## src/rtl/fg_dac_write_sequencer.sv

```systemverilog
// fg_dac_write_sequencer: buffers generator samples and drives the DAC bus with programmable setup/write/hold/clear timing.
module fg_dac_write_sequencer #(
  parameter int BITWIDTH     = 8,
  parameter int CLR_CYCLES   = 4,
  parameter int SETUP_CYCLES = 1,
  parameter int WR_CYCLES    = 2,
  parameter int HOLD_CYCLES  = 1
) (
  input  logic                clk,
  input  logic                rst_n,
  input  logic                enable_i,
  input  logic [BITWIDTH-1:0] sample_i,
  input  logic                sample_valid_i,
  input  logic                overrun_clr_i,
  output logic [BITWIDTH-1:0] dac_data_o,
  output logic                dac_wr_n_o,
  output logic                dac_pd_n_o,
  output logic                dac_clr_n_o,
  output logic                busy_o,
  output logic                overrun_o,
  output logic [7:0]          drop_cnt_o
);
  localparam int MAX_SH = SETUP_CYCLES > HOLD_CYCLES ? SETUP_CYCLES : HOLD_CYCLES;
  localparam int MAX_CW = CLR_CYCLES > WR_CYCLES ? CLR_CYCLES : WR_CYCLES;
  localparam int MAXC   = MAX_SH > MAX_CW ? MAX_SH : MAX_CW;
  localparam int CW     = $clog2(MAXC + 1);
  if (CLR_CYCLES < 1 || SETUP_CYCLES < 1 || WR_CYCLES < 1 || HOLD_CYCLES < 1) begin : g_param_check
    $error("fg_dac_write_sequencer: all timing parameters must be >= 1");
  end
  typedef enum logic [2:0] {CLEAR, IDLE, SETUP, WRITE, HOLD} state_t;
  state_t              state_q, state_d;
  logic [CW-1:0]       cnt_q, cnt_d;
  logic [BITWIDTH-1:0] e0_q, e0_d, e1_q, e1_d, data_q, data_d;
  logic [1:0]          fcnt_q, fcnt_d;
  logic                wr_n_q, wr_n_d, pd_n_q, pd_n_d, clr_n_q, clr_n_d;
  logic                busy_q, busy_d, ovr_q, ovr_d;
  logic [7:0]          drop_q, drop_d;
  int                  lim;
  logic                last, pop, push, drop;
  assign lim  = state_q == CLEAR ? CLR_CYCLES : state_q == SETUP ? SETUP_CYCLES :
                state_q == WRITE ? WR_CYCLES : HOLD_CYCLES;
  assign last = cnt_q == CW'(lim - 1);
  assign pop  = enable_i && fcnt_q != 2'd0 && (state_q == IDLE || (state_q == HOLD && last));
  assign push = sample_valid_i && enable_i && state_q != CLEAR;
  // a full buffer still accepts a push when the head leaves on the same edge
  assign drop = push && fcnt_q == 2'd2 && !pop;
  always_ff @(posedge clk) begin
    if (!rst_n) begin
      state_q <= CLEAR;
      cnt_q   <= '0;
    end else begin
      state_q <= state_d;
      cnt_q   <= cnt_d;
    end
  end
  always_comb begin
    state_d = state_q;
    cnt_d   = last ? '0 : cnt_q + 1'b1;
    case (state_q)
      CLEAR:   state_d = last ? IDLE : CLEAR;
      IDLE:    state_d = pop ? SETUP : IDLE;
      SETUP:   state_d = last ? WRITE : SETUP;
      WRITE:   state_d = last ? HOLD : WRITE;
      HOLD:    state_d = last ? (pop ? SETUP : IDLE) : HOLD;
      default: state_d = CLEAR;
    endcase
    if (state_q == IDLE) cnt_d = '0;
  end
  always_comb begin
    e0_d   = e0_q;
    e1_d   = e1_q;
    fcnt_d = fcnt_q;
    if (pop) begin
      e0_d   = e1_q;
      fcnt_d = fcnt_q - 2'd1;
    end
    if (push && !drop) begin
      if (fcnt_d == 2'd0) e0_d = sample_i;
      else e1_d = sample_i;
      fcnt_d = fcnt_d + 2'd1;
    end
    if (!enable_i) fcnt_d = 2'd0;
  end
  // outputs are registered from next-state so the write strobe cannot glitch
  always_comb begin
    data_d  = pop ? e0_q : data_q;
    wr_n_d  = state_d != WRITE;
    clr_n_d = state_d != CLEAR;
    pd_n_d  = enable_i && state_q != CLEAR;
    busy_d  = state_d == SETUP || state_d == WRITE || state_d == HOLD || fcnt_d != 2'd0;
    ovr_d   = drop || (ovr_q && !overrun_clr_i);
    drop_d  = drop && drop_q != 8'hff ? drop_q + 8'd1 : drop_q;
  end
  always_ff @(posedge clk) begin
    if (!rst_n) begin
      fcnt_q  <= '0;
      e0_q    <= '0;
      e1_q    <= '0;
      data_q  <= '0;
      wr_n_q  <= 1'b1;
      pd_n_q  <= 1'b0;
      clr_n_q <= 1'b0;
      busy_q  <= 1'b0;
      ovr_q   <= 1'b0;
      drop_q  <= '0;
    end else begin
      fcnt_q  <= fcnt_d;
      e0_q    <= e0_d;
      e1_q    <= e1_d;
      data_q  <= data_d;
      wr_n_q  <= wr_n_d;
      pd_n_q  <= pd_n_d;
      clr_n_q <= clr_n_d;
      busy_q  <= busy_d;
      ovr_q   <= ovr_d;
      drop_q  <= drop_d;
    end
  end
  assign dac_data_o  = data_q;
  assign dac_wr_n_o  = wr_n_q;
  assign dac_pd_n_o  = pd_n_q;
  assign dac_clr_n_o = clr_n_q;
  assign busy_o      = busy_q;
  assign overrun_o   = ovr_q;
  assign drop_cnt_o  = drop_q;
endmodule

```

## config.mk

```make
export PLATFORM = asap7
export DESIGN_NAME = fg_dac_write_sequencer
export DESIGN_NICKNAME = d
export VERILOG_FILES = /design/src/rtl/fg_dac_write_sequencer.sv
export SDC_FILE = /design/constraint.sdc
export NUM_CORES = 1
export LEC_CHECK = 0
export ABC_AREA = 1
export BUFFER_PORTS_ARGS = -buffer_cell BUFx2_ASAP7_75t_R
export CAP_MARGIN = 0
export CORE_ASPECT_RATIO = 0.6
export CORE_MARGIN = 2.5
export CORE_UTILIZATION = 58
export CORNER = BC
export CTS_CLUSTER_SIZE = 25
export DETAILED_ROUTE_END_ITERATION = 7
export GPL_TIMING_DRIVEN = 0
export PLACE_DENSITY = 0.89
export SYNTH_ARGS = -nofsm -noshare
export SYNTH_HDL_FRONTEND = slang
export SYNTH_SLANG_ARGS = --single-unit
```

## constraint.sdc

```tcl
# times in ps, capacitances in fF
create_clock -name clk -period 345 [get_ports clk]
set_input_delay 51.75 -clock clk [delete_from_list [all_inputs] [get_ports clk]]
set_output_delay 51.75 -clock clk [all_outputs]
set_load 2 [all_outputs]
```

==> flow_summary.json, run 1 <==
{
  "totalNegativeSetupSlack_ps": 0,
  "ctsResizeCount": 0,
  "drt_first_pass_iters": 4,
  "grt_start_max_net_pins": 13,
  "route.final.wire_length_um": 670,
  "fin_cells": 383,
  "report.final.slew_viol_count": 0,
  "antenna_diode_count": 0,
  "tritoncts_num_sinks": 45,
  "worst_ep_arrival_time_ps": 315,
  "cts_buffers": 5,
  "tritoncts_clock_tree": "built",
  "worst_pin_slew_ps": 66.5,
  "numPortBuffers": 33,
  "setup_cp_type": "register to register",
  "initial_core_util_pct": 63.3,
  "syn_area_per_cell_um2": 0.121,
  "p_leak_nw": 26.7,
  "critPathRequiredTime_ps": 373,
  "fill_count": 297,
  "finalNetCount": 355,
  "initialDrtViolationCount": 31,
  "detail-route-antenna-nets": 0,
  "floorplan.core_area_um2": 57.6,
  "groute.usage.overall_pct": 4.87,
  "route.vias.total": 2521,
  "seq_area_frac_synth_pct": 36.0,
  "dr.max_layer_used": "M5",
  "m3RoutedLength_um": 267,
  "hp-class": "input port to register",
  "layout-area-overhead-vs-synth_pct": 11.6,
  "drive_above_1_share_pct": 29.0,
  "maximum_net_fanout_on_the_critical_path": 10,
  "htreeDepth": 2,
  "maxCapViolCount": 0,
  "num_rows": 21,
  "clock_skew_ps": 3.55,
  "dpl.hpwl_um": 545,
  "synth.ff_latch_count": 45,
  "wire_length_of_the_first_global_routing_pass_mm": 1.07,
  "cts-root-to-sink-buffers": 2,
  "relSlewSlack_pct": 79.2,
  "final_min_period_over_clock_period_pct": 83.0,
  "drcViolationCount": 0,
  "wl_m2_um": 285,
  "final_period_minus_worst_setup_slack_ps": 286,
  "outcome": "complete, no violations",
  "critical_path.endpoint_type": "register",
  "gp_routability_congestion": 0.550,
  "clk_root_buffer_cell": "BUFx2_ASAP7_75t_R",
  "synth.cell_area_um2": 36.4,
  "grt_pass1_vias": 2174,
  "synthesis.nets": 315,
  "start_kind": "register",
  "most_used_cells_in_the_layout_excluding_fill_and_tap_cells": "INVx1_ASAP7_75t_R (56), BUFx2_ASAP7_75t_R (45), DFFHQNx1_ASAP7_75t_R (45)",
  "fp.dieArea_um2": 170,
  "yosysWarnings": 1,
  "die_x_extent_um": 15.2,
  "final_hold_viol_count": 0,
  "detail_route.vias_per_cell": 6.58,
  "vdd_ir_drop_max_uv": 8490,
  "post_drt_wl_per_cell_um": 1.75,
  "die_height_um": 11.1,
  "clock_latency_ps": 40,
  "gr-total-overflow": 0,
  "max_clock_freq_mhz": 3490,
  "syn_inst": 302,
  "wire_length_on_m4_um": 99,
  "synth_cell_types": 25,
  "power_per_cell_area_nw_per_um2": 14800,
  "clock_pin_slew_worst_setup_and_hold_paths_ps": 28,
  "ctsHoldBuffers": 0,
  "mostFrequentLayoutCell": "INVx1_ASAP7_75t_R",
  "num_io_pins": 34,
  "grt_setup_unrepaired": "no",
  "number_of_setup_buffers_added_after_cts": 0,
  "report.final.setup_viol": 0,
  "total_instance_count_after_detailed_placement": 377
}
==> power breakdown <==
group / switching, mW / leakage [nW] / internal [mW]
combinational: 0.159 / 18.9 / 0.0898
sequential: 0.0213 / 7.36 / 0.232
clock: 0.0598 / 0.446 / 0.0394
==> synthesized netlist by cell type <==
cell type	number	area [µm²]
AND2x2_ASAP7_75t_R	5	0.437
AND3x1_ASAP7_75t_R	12	1.05
AO21x1_ASAP7_75t_R	19	1.66
AO22x1_ASAP7_75t_R	1	0.131
AOI211x1_ASAP7_75t_R	1	0.175
AOI21x1_ASAP7_75t_R	27	3.15
BUFx2_ASAP7_75t_R	7	0.510
BUFx3_ASAP7_75t_R	2	0.175
BUFx6f_ASAP7_75t_R	4	0.583
DFFHQNx1_ASAP7_75t_R	45	13.1
INVx1_ASAP7_75t_R	56	2.45
INVx2_ASAP7_75t_R	3	0.175
INVx3_ASAP7_75t_R	1	0.0729
NAND2x1_ASAP7_75t_R	27	2.36
NAND2x2_ASAP7_75t_R	3	0.437
NAND3x1_ASAP7_75t_R	12	1.92
NOR2x1_ASAP7_75t_R	14	1.22
NOR2x2_ASAP7_75t_R	3	0.437
NOR3x1_ASAP7_75t_R	2	0.321
OA21x2_ASAP7_75t_R	22	2.25
OAI21x1_ASAP7_75t_R	16	1.87
OR2x2_ASAP7_75t_R	8	0.700
OR3x1_ASAP7_75t_R	8	0.700
OR4x1_ASAP7_75t_R	2	0.204
XOR2x2_ASAP7_75t_R	2	0.321
==> layout make-up <==
class	count	area (µm²)	share of cell area (%)
Buffer	13	1.27	3.12
Inverter	60	2.70	6.63
Timing Repair Buffer	33	2.41	5.92
Multi-Input combinational cell	184	19.3	47.6
Clock buffer	6	0.598	1.47
Tap cell	42	1.22	3.01
Sequential cell	45	13.1	32.3
==> logic make-up (layout without fill, tap and decap cells) <==
| logic type | after synthesis | after routing | synth area share (%) |
|---|---|---|---|
| AOI/OAI and AO/OA | 86 | 86 | 25.3 |
| buffers and inverters | 73 | 112 | 10.9 |
| and+or+nand+nor | 96 | 96 | 26.9 |
| DFF | 45 | 45 | 36.0 |
| xor gates and xnor gates | 2 | 2 | 0.880 |
==> critical path, cell delays in order, from the launching register on <==
cell	delay, ps
DFFHQNx1_ASAP7_75t_R	60
INVx2_ASAP7_75t_R	17
NOR3x1_ASAP7_75t_R	22
OAI21x1_ASAP7_75t_R	21
INVx1_ASAP7_75t_R	10
OAI21x1_ASAP7_75t_R	18
OAI21x1_ASAP7_75t_R	16
NAND3x1_ASAP7_75t_R	14
AOI21x1_ASAP7_75t_R	23
BUFx3_ASAP7_75t_R	33
NAND3x1_ASAP7_75t_R	15
NAND2x1_ASAP7_75t_R	11
AOI21x1_ASAP7_75t_R	10
==> through the flow <==
stage	util, %	area [µm²]	hold slack, ps	total power [mW]	setup slack [ps]
6_report	70.6	40.7	24.3	0.602	58.8
5_1_grt	70.6	40.7	22.7	0.620	46.1
4_1_cts	70.6	40.7	23.8	0.601	61.1
3_5_place_dp	69.6	40.1	36.3	0.509	66.3
3_3_place_gp	69.6	40.1	35.8	0.505	72.4
2_1_floorplan	-	36.4	35.1	0.480	89.6
==> routing by layer <==
layer  global-route usage [%]  up-vias
M7                          0        -
M6                          0        0
M5                       1.18        0
M4                       2.91       21
M3                       7.80      165
M2                       12.1     1299
M1                          -     1036
==> path summary, 6_finish.rpt <==
path	from	slack, ps	depth (start not counted)	to
hold reg to reg	drop_cnt_o[5]$_SDFFE_PN0P_	38	1	drop_cnt_o[5]$_SDFFE_PN0P_
setup / recovery	state_q[2]$_SDFF_PN0_	59	12	e0_q[0]$_SDFF_PN0_
hold / removal	enable_i	24	2	dac_pd_n_o$_SDFF_PN0_
setup reg to reg	state_q[2]$_SDFF_PN0_	59	12	e0_q[0]$_SDFF_PN0_
==> state kept, by name (all words and copies together), names as in the netlist <==
name	cells
busy_o	1
e0_q	8
drop_cnt_o	8
fcnt_q	2
e1_q	8
state_q	3
dac_clr_n_o	1
cnt_q	3
dac_data_o	8
dac_pd_n_o	1
overrun_o	1
dac_wr_n_o	1
No activity file was read; power rests on OpenSTA's default activity.
==> inputs of run 2 (changes only) <==
- CORE_UTILIZATION: 58 -> 53
- PLACE_DENSITY: 0.89 -> 0.86
- clock period: 345 -> 250 ps (I/O delays scaled with it)
==> flow_summary.json, run 2 (synthesized netlist as in run 1, its figures left out) <==
{
  "clk_root_buffer_cell": "BUFx4_ASAP7_75t_R",
  "post_drt_wl_per_cell_um": 1.82,
  "fp.dieArea_um2": 179,
  "worst_pin_slew_ps": 49.5,
  "total_instance_count_after_detailed_placement": 381,
  "maxCapViolCount": 0,
  "die_height_um": 11.4,
  "grt_pass1_vias": 2399,
  "vdd_ir_drop_max_uv": 16500,
  "mostFrequentLayoutCell": "INVx1_ASAP7_75t_R",
  "drive_above_1_share_pct": 38.2,
  "setup_cp_type": "register to register",
  "worstHoldPathCells": 2,
  "pre_cts_ws_ps": -19.4,
  "dpl.hpwl_um": 527,
  "max_clock_freq_mhz": 3910,
  "cts-root-to-sink-buffers": 2,
  "clock_latency_ps": 42,
  "post_route_hold_slack_ps": 9.68,
  "gp_routability_congestion": 0.549,
  "report.final.slew_viol_count": 0,
  "number_of_cells_traversed_by_the_worst_register_to_register_path": 13,
  "maximum_net_fanout_on_the_critical_path": 8,
  "totalNegativeSetupSlack_ps": -25.0,
  "relSlewSlack_pct": 84.5,
  "num_io_pins": 34,
  "p_leak_nw": 32.6,
  "route.final.wire_length_um": 761,
  "place_area_um2": 40.5,
  "floorplan.core_area_um2": 66.1,
  "clock_skew_ps": 2.47,
  "drt_first_pass_iters": 3,
  "groute.usage.overall_pct": 4.59,
  "detail_route.vias_per_cell": 6.46,
  "hp-class": "input port to register",
  "initialDrtViolationCount": 53,
  "layout-area-overhead-vs-synth_pct": 22.5,
  "wire_length_on_m4_um": 107,
  "m3RoutedLength_um": 329,
  "htreeDepth": 2,
  "cts_buffers": 5,
  "drcViolationCount": 0,
  "tritoncts_num_sinks": 45,
  "wl_m2_um": 289,
  "fill_count": 321,
  "clock_pin_slew_worst_setup_and_hold_paths_ps": 19,
  "tritoncts_clock_tree": "built",
  "worst_ep_arrival_time_ps": 300,
  "worst_slack_ps": -6.04,
  "violations_in_the_final_reports": "setup timing",
  "final_period_minus_worst_setup_slack_ps": 256,
  "die_x_extent_um": 15.7,
  "grt_start_max_net_pins": 14,
  "critical_path.endpoint_type": "register",
  "power_per_cell_area_nw_per_um2": 21600,
  "report.final.setup_viol": 15,
  "detail-route-antenna-nets": 0,
  "num_rows": 23,
  "grt_setup_unrepaired": "yes",
  "critPathRequiredTime_ps": 294,
  "post-route-util_pct": 67.6,
  "dr.max_layer_used": "M5",
  "final_min_period_over_clock_period_pct": 102,
  "fin_cells": 418,
  "initial_core_util_pct": 55.2,
  "numPortBuffers": 33,
  "report.power.total_uw": 962,
  "wire_length_of_the_first_global_routing_pass_mm": 1.10,
  "final_hold_viol_count": 0,
  "route.vias.total": 2701,
  "start_kind": "register",
  "most_used_cells_in_the_layout_excluding_fill_and_tap_cells": "INVx1_ASAP7_75t_R (53), DFFHQNx1_ASAP7_75t_R (43), BUFx2_ASAP7_75t_R (40)",
  "finalNetCount": 384,
  "postLayoutCellArea_um2": 44.6,
  "outcome": "complete, but fails checks",
  "gr-total-overflow": 0,
  "antenna_diode_count": 0,
  "ctsHoldBuffers": 0
}
run 2: cell types whose count changed in the layout (fill, tap and decap cells not counted), moves of 2 or more:
cell	delta
BUFx3_ASAP7_75t_R	+22
BUFx6f_ASAP7_75t_R	+8
BUFx2_ASAP7_75t_R	-5
BUFx4_ASAP7_75t_R	+5
INVx1_ASAP7_75t_R	-3
INVx3_ASAP7_75t_R	+3
NAND2x1_ASAP7_75t_R	-3
NAND2x2_ASAP7_75t_R	+3
AND3x1_ASAP7_75t_R	-2
DFFHQNx1_ASAP7_75t_R	-2
DFFHQNx2_ASAP7_75t_R	+2
run 2: routing by layer:
metal | global-route usage, % | vias to the layer above
M1 | - | 1094
M2 | 10.8 | 1424
M3 | 7.70 | 154
M4 | 2.72 | 29
M5 | 1.26 | 0
M6 | 0 | 0
M7 | 0 | -
run 2: what timing repair did:
| action | CTS | global route |
|---|---|---|
| setup buffers | 13 | 17 |
| pin swaps | 5 | 15 |
| cloned | 0 | 1 |
| resized for setup | 2 | 11 |
| setup endpoints to repair | 23 | 22 |
run 2: worst paths after layout:
kind                                                    to                        from  slack, ps
worst min register to register  drop_cnt_o[5]$_SDFFE_PN0P_  drop_cnt_o[5]$_SDFFE_PN0P_         37
worst min-delay path                 dac_pd_n_o$_SDFF_PN0_                    enable_i         10
worst max-delay path            drop_cnt_o[6]$_SDFFE_PN0P_       state_q[2]$_SDFF_PN0_         -6
worst max register to register  drop_cnt_o[6]$_SDFFE_PN0P_       state_q[2]$_SDFF_PN0_         -6
run 2: critical path, cell delays in order, from the launching register on:
cell and delay [ps]:
DFFHQNx2_ASAP7_75t_R 57, BUFx6f_ASAP7_75t_R 20, NAND3x2_ASAP7_75t_R 17, AOI21x1_ASAP7_75t_R 11, NAND2x1_ASAP7_75t_R 14, AOI211x1_ASAP7_75t_R 11
OAI21x1_ASAP7_75t_R 22, BUFx6f_ASAP7_75t_R 17, NAND2x2_ASAP7_75t_R 11, NOR2x2_ASAP7_75t_R 20, BUFx6f_ASAP7_75t_R 17, NOR2x1_ASAP7_75t_R 6
AO21x1_ASAP7_75t_R 16, AND2x2_ASAP7_75t_R 14
run 2: area by class of cell:
type	instances	area [µm²]	area share, %
plain buffers	11	1.11	2.48
clock buffers	7	0.700	1.57
clock inverters	1	0.0729	0.163
inverters	60	2.77	6.21
multi-input cells	184	19.9	44.6
flip-flops and latches	45	13.2	29.5
well taps	46	1.34	3.00
repair buffers	64	5.58	12.5
run 2: power by group:
| group | switching (mW) | internal [mW] |
|---|---|---|
| combinational | 0.258 | 0.200 |
| sequential | 0.0274 | 0.322 |
| clock | 0.0892 | 0.0650 |
| total | 0.375 | 0.587 |
==> inputs of run 3 (changes only) <==
- ABC_AREA: 1 -> unset
==> flow_summary.json, run 3 <==
{
  "outcome": "complete, no violations",
  "wire_length_of_the_first_global_routing_pass_mm": 1.17,
  "maxCapViolCount": 0,
  "wire_length_on_m4_um": 110,
  "num_rows": 22,
  "syn_inst": 280,
  "syn_area_per_cell_um2": 0.129,
  "dpl.hpwl_um": 591,
  "critical_path.startpoint": "state_q[0]$_SDFF_PN0_",
  "grt_start_max_net_pins": 15,
  "maximum_net_fanout_on_the_critical_path": 9,
  "grt_pass1_vias": 2276,
  "relSlewSlack_pct": 67.9,
  "finalNetCount": 332,
  "async_reset_ff_share_pct": 0,
  "layout-area-overhead-vs-synth_pct": 12.7,
  "post_route_hold_slack_ps": 18.9,
  "ys_dominant_reg_cell": "DFFHQNx1_ASAP7_75t_R",
  "report.final.setup_viol": 0,
  "critical_path.endpoint_type": "register",
  "clock_pin_slew_worst_setup_and_hold_paths_ps": 32,
  "critPathRequiredTime_ps": 291,
  "groute.usage.overall_pct": 5.09,
  "dr.max_layer_used": "M5",
  "detail-route-antenna-nets": 0,
  "final_hold_viol_count": 0,
  "drcViolationCount": 0,
  "route.final.wire_length_um": 759,
  "hold_start": "sample_i[1]",
  "num_io_pins": 34,
  "drive_above_1_share_pct": 38.4,
  "total_instance_count_after_detailed_placement": 356,
  "synth.ff_latch_count": 45,
  "cts-root-to-sink-buffers": 2,
  "initialDrtViolationCount": 59,
  "synthesis.nets": 293,
  "fin_cells": 364,
  "route.vias.total": 2705,
  "report.final.slew_viol_count": 0,
  "seq_area_frac_synth_pct": 36.3,
  "place_area_um2": 39.8,
  "number_of_setup_buffers_added_after_cts": 0,
  "initial_core_util_pct": 57.5,
  "m3RoutedLength_um": 298,
  "number_of_cells_traversed_by_the_worst_register_to_register_path": 6,
  "synth.cell_area_um2": 36.2,
  "tritoncts_clock_tree": "built",
  "fill_count": 329,
  "r2r_end": "e1_q[2]$_SDFFE_PN0P_",
  "worstHoldEndpoint": "e0_q[1]$_SDFF_PN0_",
  "most_used_cells_in_the_layout_excluding_fill_and_tap_cells": "BUFx2_ASAP7_75t_R (49), DFFHQNx1_ASAP7_75t_R (45), INVx1_ASAP7_75t_R (39)",
  "yosys.area.top_type": "DFFHQNx1_ASAP7_75t_R",
  "report.power.total_uw": 677,
  "gp_routability_congestion": 0.574,
  "die_x_extent_um": 15.7,
  "start_kind": "register",
  "totalNegativeSetupSlack_ps": 0,
  "clock_skew_ps": 3.79,
  "cts_buffers": 5,
  "worstHoldPathCells": 3,
  "yosysWarnings": 1,
  "hp-class": "input port to register",
  "p_leak_nw": 27.8,
  "max_clock_freq_mhz": 4170,
  "final_period_minus_worst_setup_slack_ps": 240,
  "synthTopCellsByCount": "DFFHQNx1_ASAP7_75t_R (45), INVx1_ASAP7_75t_R (39), NAND2x1_ASAP7_75t_R (28)",
  "yosysMostFrequentCell": "DFFHQNx1_ASAP7_75t_R",
  "post_drt_wl_per_cell_um": 2.09,
  "floorplan.core_area_um2": 62.9,
  "yosys.area.top_type_share_pct": 36.3,
  "synth_cell_types": 32,
  "fp.dieArea_um2": 179,
  "worst_ep_arrival_time_ps": 280,
  "clk_root_buffer_cell": "BUFx2_ASAP7_75t_R",
  "setup_cp_type": "register to register",
  "vdd_ir_drop_max_uv": 7410,
  "setup.reg_to_reg.worst_slack_ps": 10,
  "postLayoutCellArea_um2": 40.8,
  "detail_route.vias_per_cell": 7.43,
  "ctsResizeCount": 0,
  "antenna_diode_count": 0,
  "drt_first_pass_iters": 4,
  "regToRegStartpoint": "state_q[0]$_SDFF_PN0_",
  "wl_m2_um": 323,
  "post-route-util_pct": 64.8,
  "final_min_period_over_clock_period_pct": 95.8,
  "pre_cts_ws_ps": 10.3,
  "worst_pin_slew_ps": 103,
  "tritoncts_num_sinks": 45,
  "worst_slack_ps": 10.5,
  "die_height_um": 11.4,
  "mostFrequentLayoutCell": "BUFx2_ASAP7_75t_R",
  "ctsHoldBuffers": 0,
  "synth_area_leaders": "DFFHQNx1_ASAP7_75t_R (36%), NAND2x1_ASAP7_75t_R (6.8%), OA221x2_ASAP7_75t_R (5.2%), INVx1_ASAP7_75t_R (4.7%), OA211x2_ASAP7_75t_R (4.5%)",
  "gr-total-overflow": 0,
  "power_per_cell_area_nw_per_um2": 16600,
  "numPortBuffers": 32,
  "grt_setup_unrepaired": "no",
  "clock_latency_ps": 41,
  "htreeDepth": 2
}
run 3: cell type report:
class / instances / area (µm²) / area share (%)
Buffer: 20 / 1.72 / 4.22
Clock buffer: 7 / 0.919 / 2.25
Clock inverter: 1 / 0.0729 / 0.179
Inverter: 39 / 1.71 / 4.18
Multi-Input combinational cell: 176 / 19.6 / 48.1
Sequential cell: 45 / 13.1 / 32.2
Tap cell: 44 / 1.28 / 3.15
Timing Repair Buffer: 32 / 2.33 / 5.72
run 3: worst max-delay path by stage:
stage / end / slack [ps]
2_1_floorplan: e1_q[0]$_SDFFE_PN0P_ / 33
3_3_place_gp: e1_q[3]$_SDFFE_PN0P_ / 12
3_5_place_dp: e1_q[4]$_SDFFE_PN0P_ / 10
4_1_cts: e1_q[2]$_SDFFE_PN0P_ / 13
5_1_grt: e1_q[4]$_SDFFE_PN0P_ / 1
6_report: e1_q[2]$_SDFFE_PN0P_ / 10
run 3: routing by layer:
layer  up-vias  global-route usage (%)
M5           0                    1.43
M6           0                       0
M7           -                       0
M4          27                    2.06
M1        1059                       -
M3         205                    7.99
M2        1414                    13.3
run 3: kinds of logic after synthesis:
kind of cell	synth area share, %
and+or+nand+nor	26.4
DFF	36.3
AOI/OAI and AO/OA	26.5
buffers and inverters	9.48
xor gates and xnor gates	1.33
run 3: report_power, final:
part / total [mW] / internal [mW] / switching [mW]
logic: 0.188 / 0.0919 / 0.0960
registers: 0.304 / 0.296 / 0.00716
clock network: 0.186 / 0.0925 / 0.0933
run 3: critical path, cell delays in order, from the launching register on:
cell and delay, ps:
DFFHQNx1_ASAP7_75t_R 43, BUFx6f_ASAP7_75t_R 16, INVx1_ASAP7_75t_R 14, AND3x2_ASAP7_75t_R 24
OAI21x1_ASAP7_75t_R 30, AOI211x1_ASAP7_75t_R 56, OA221x2_ASAP7_75t_R 50
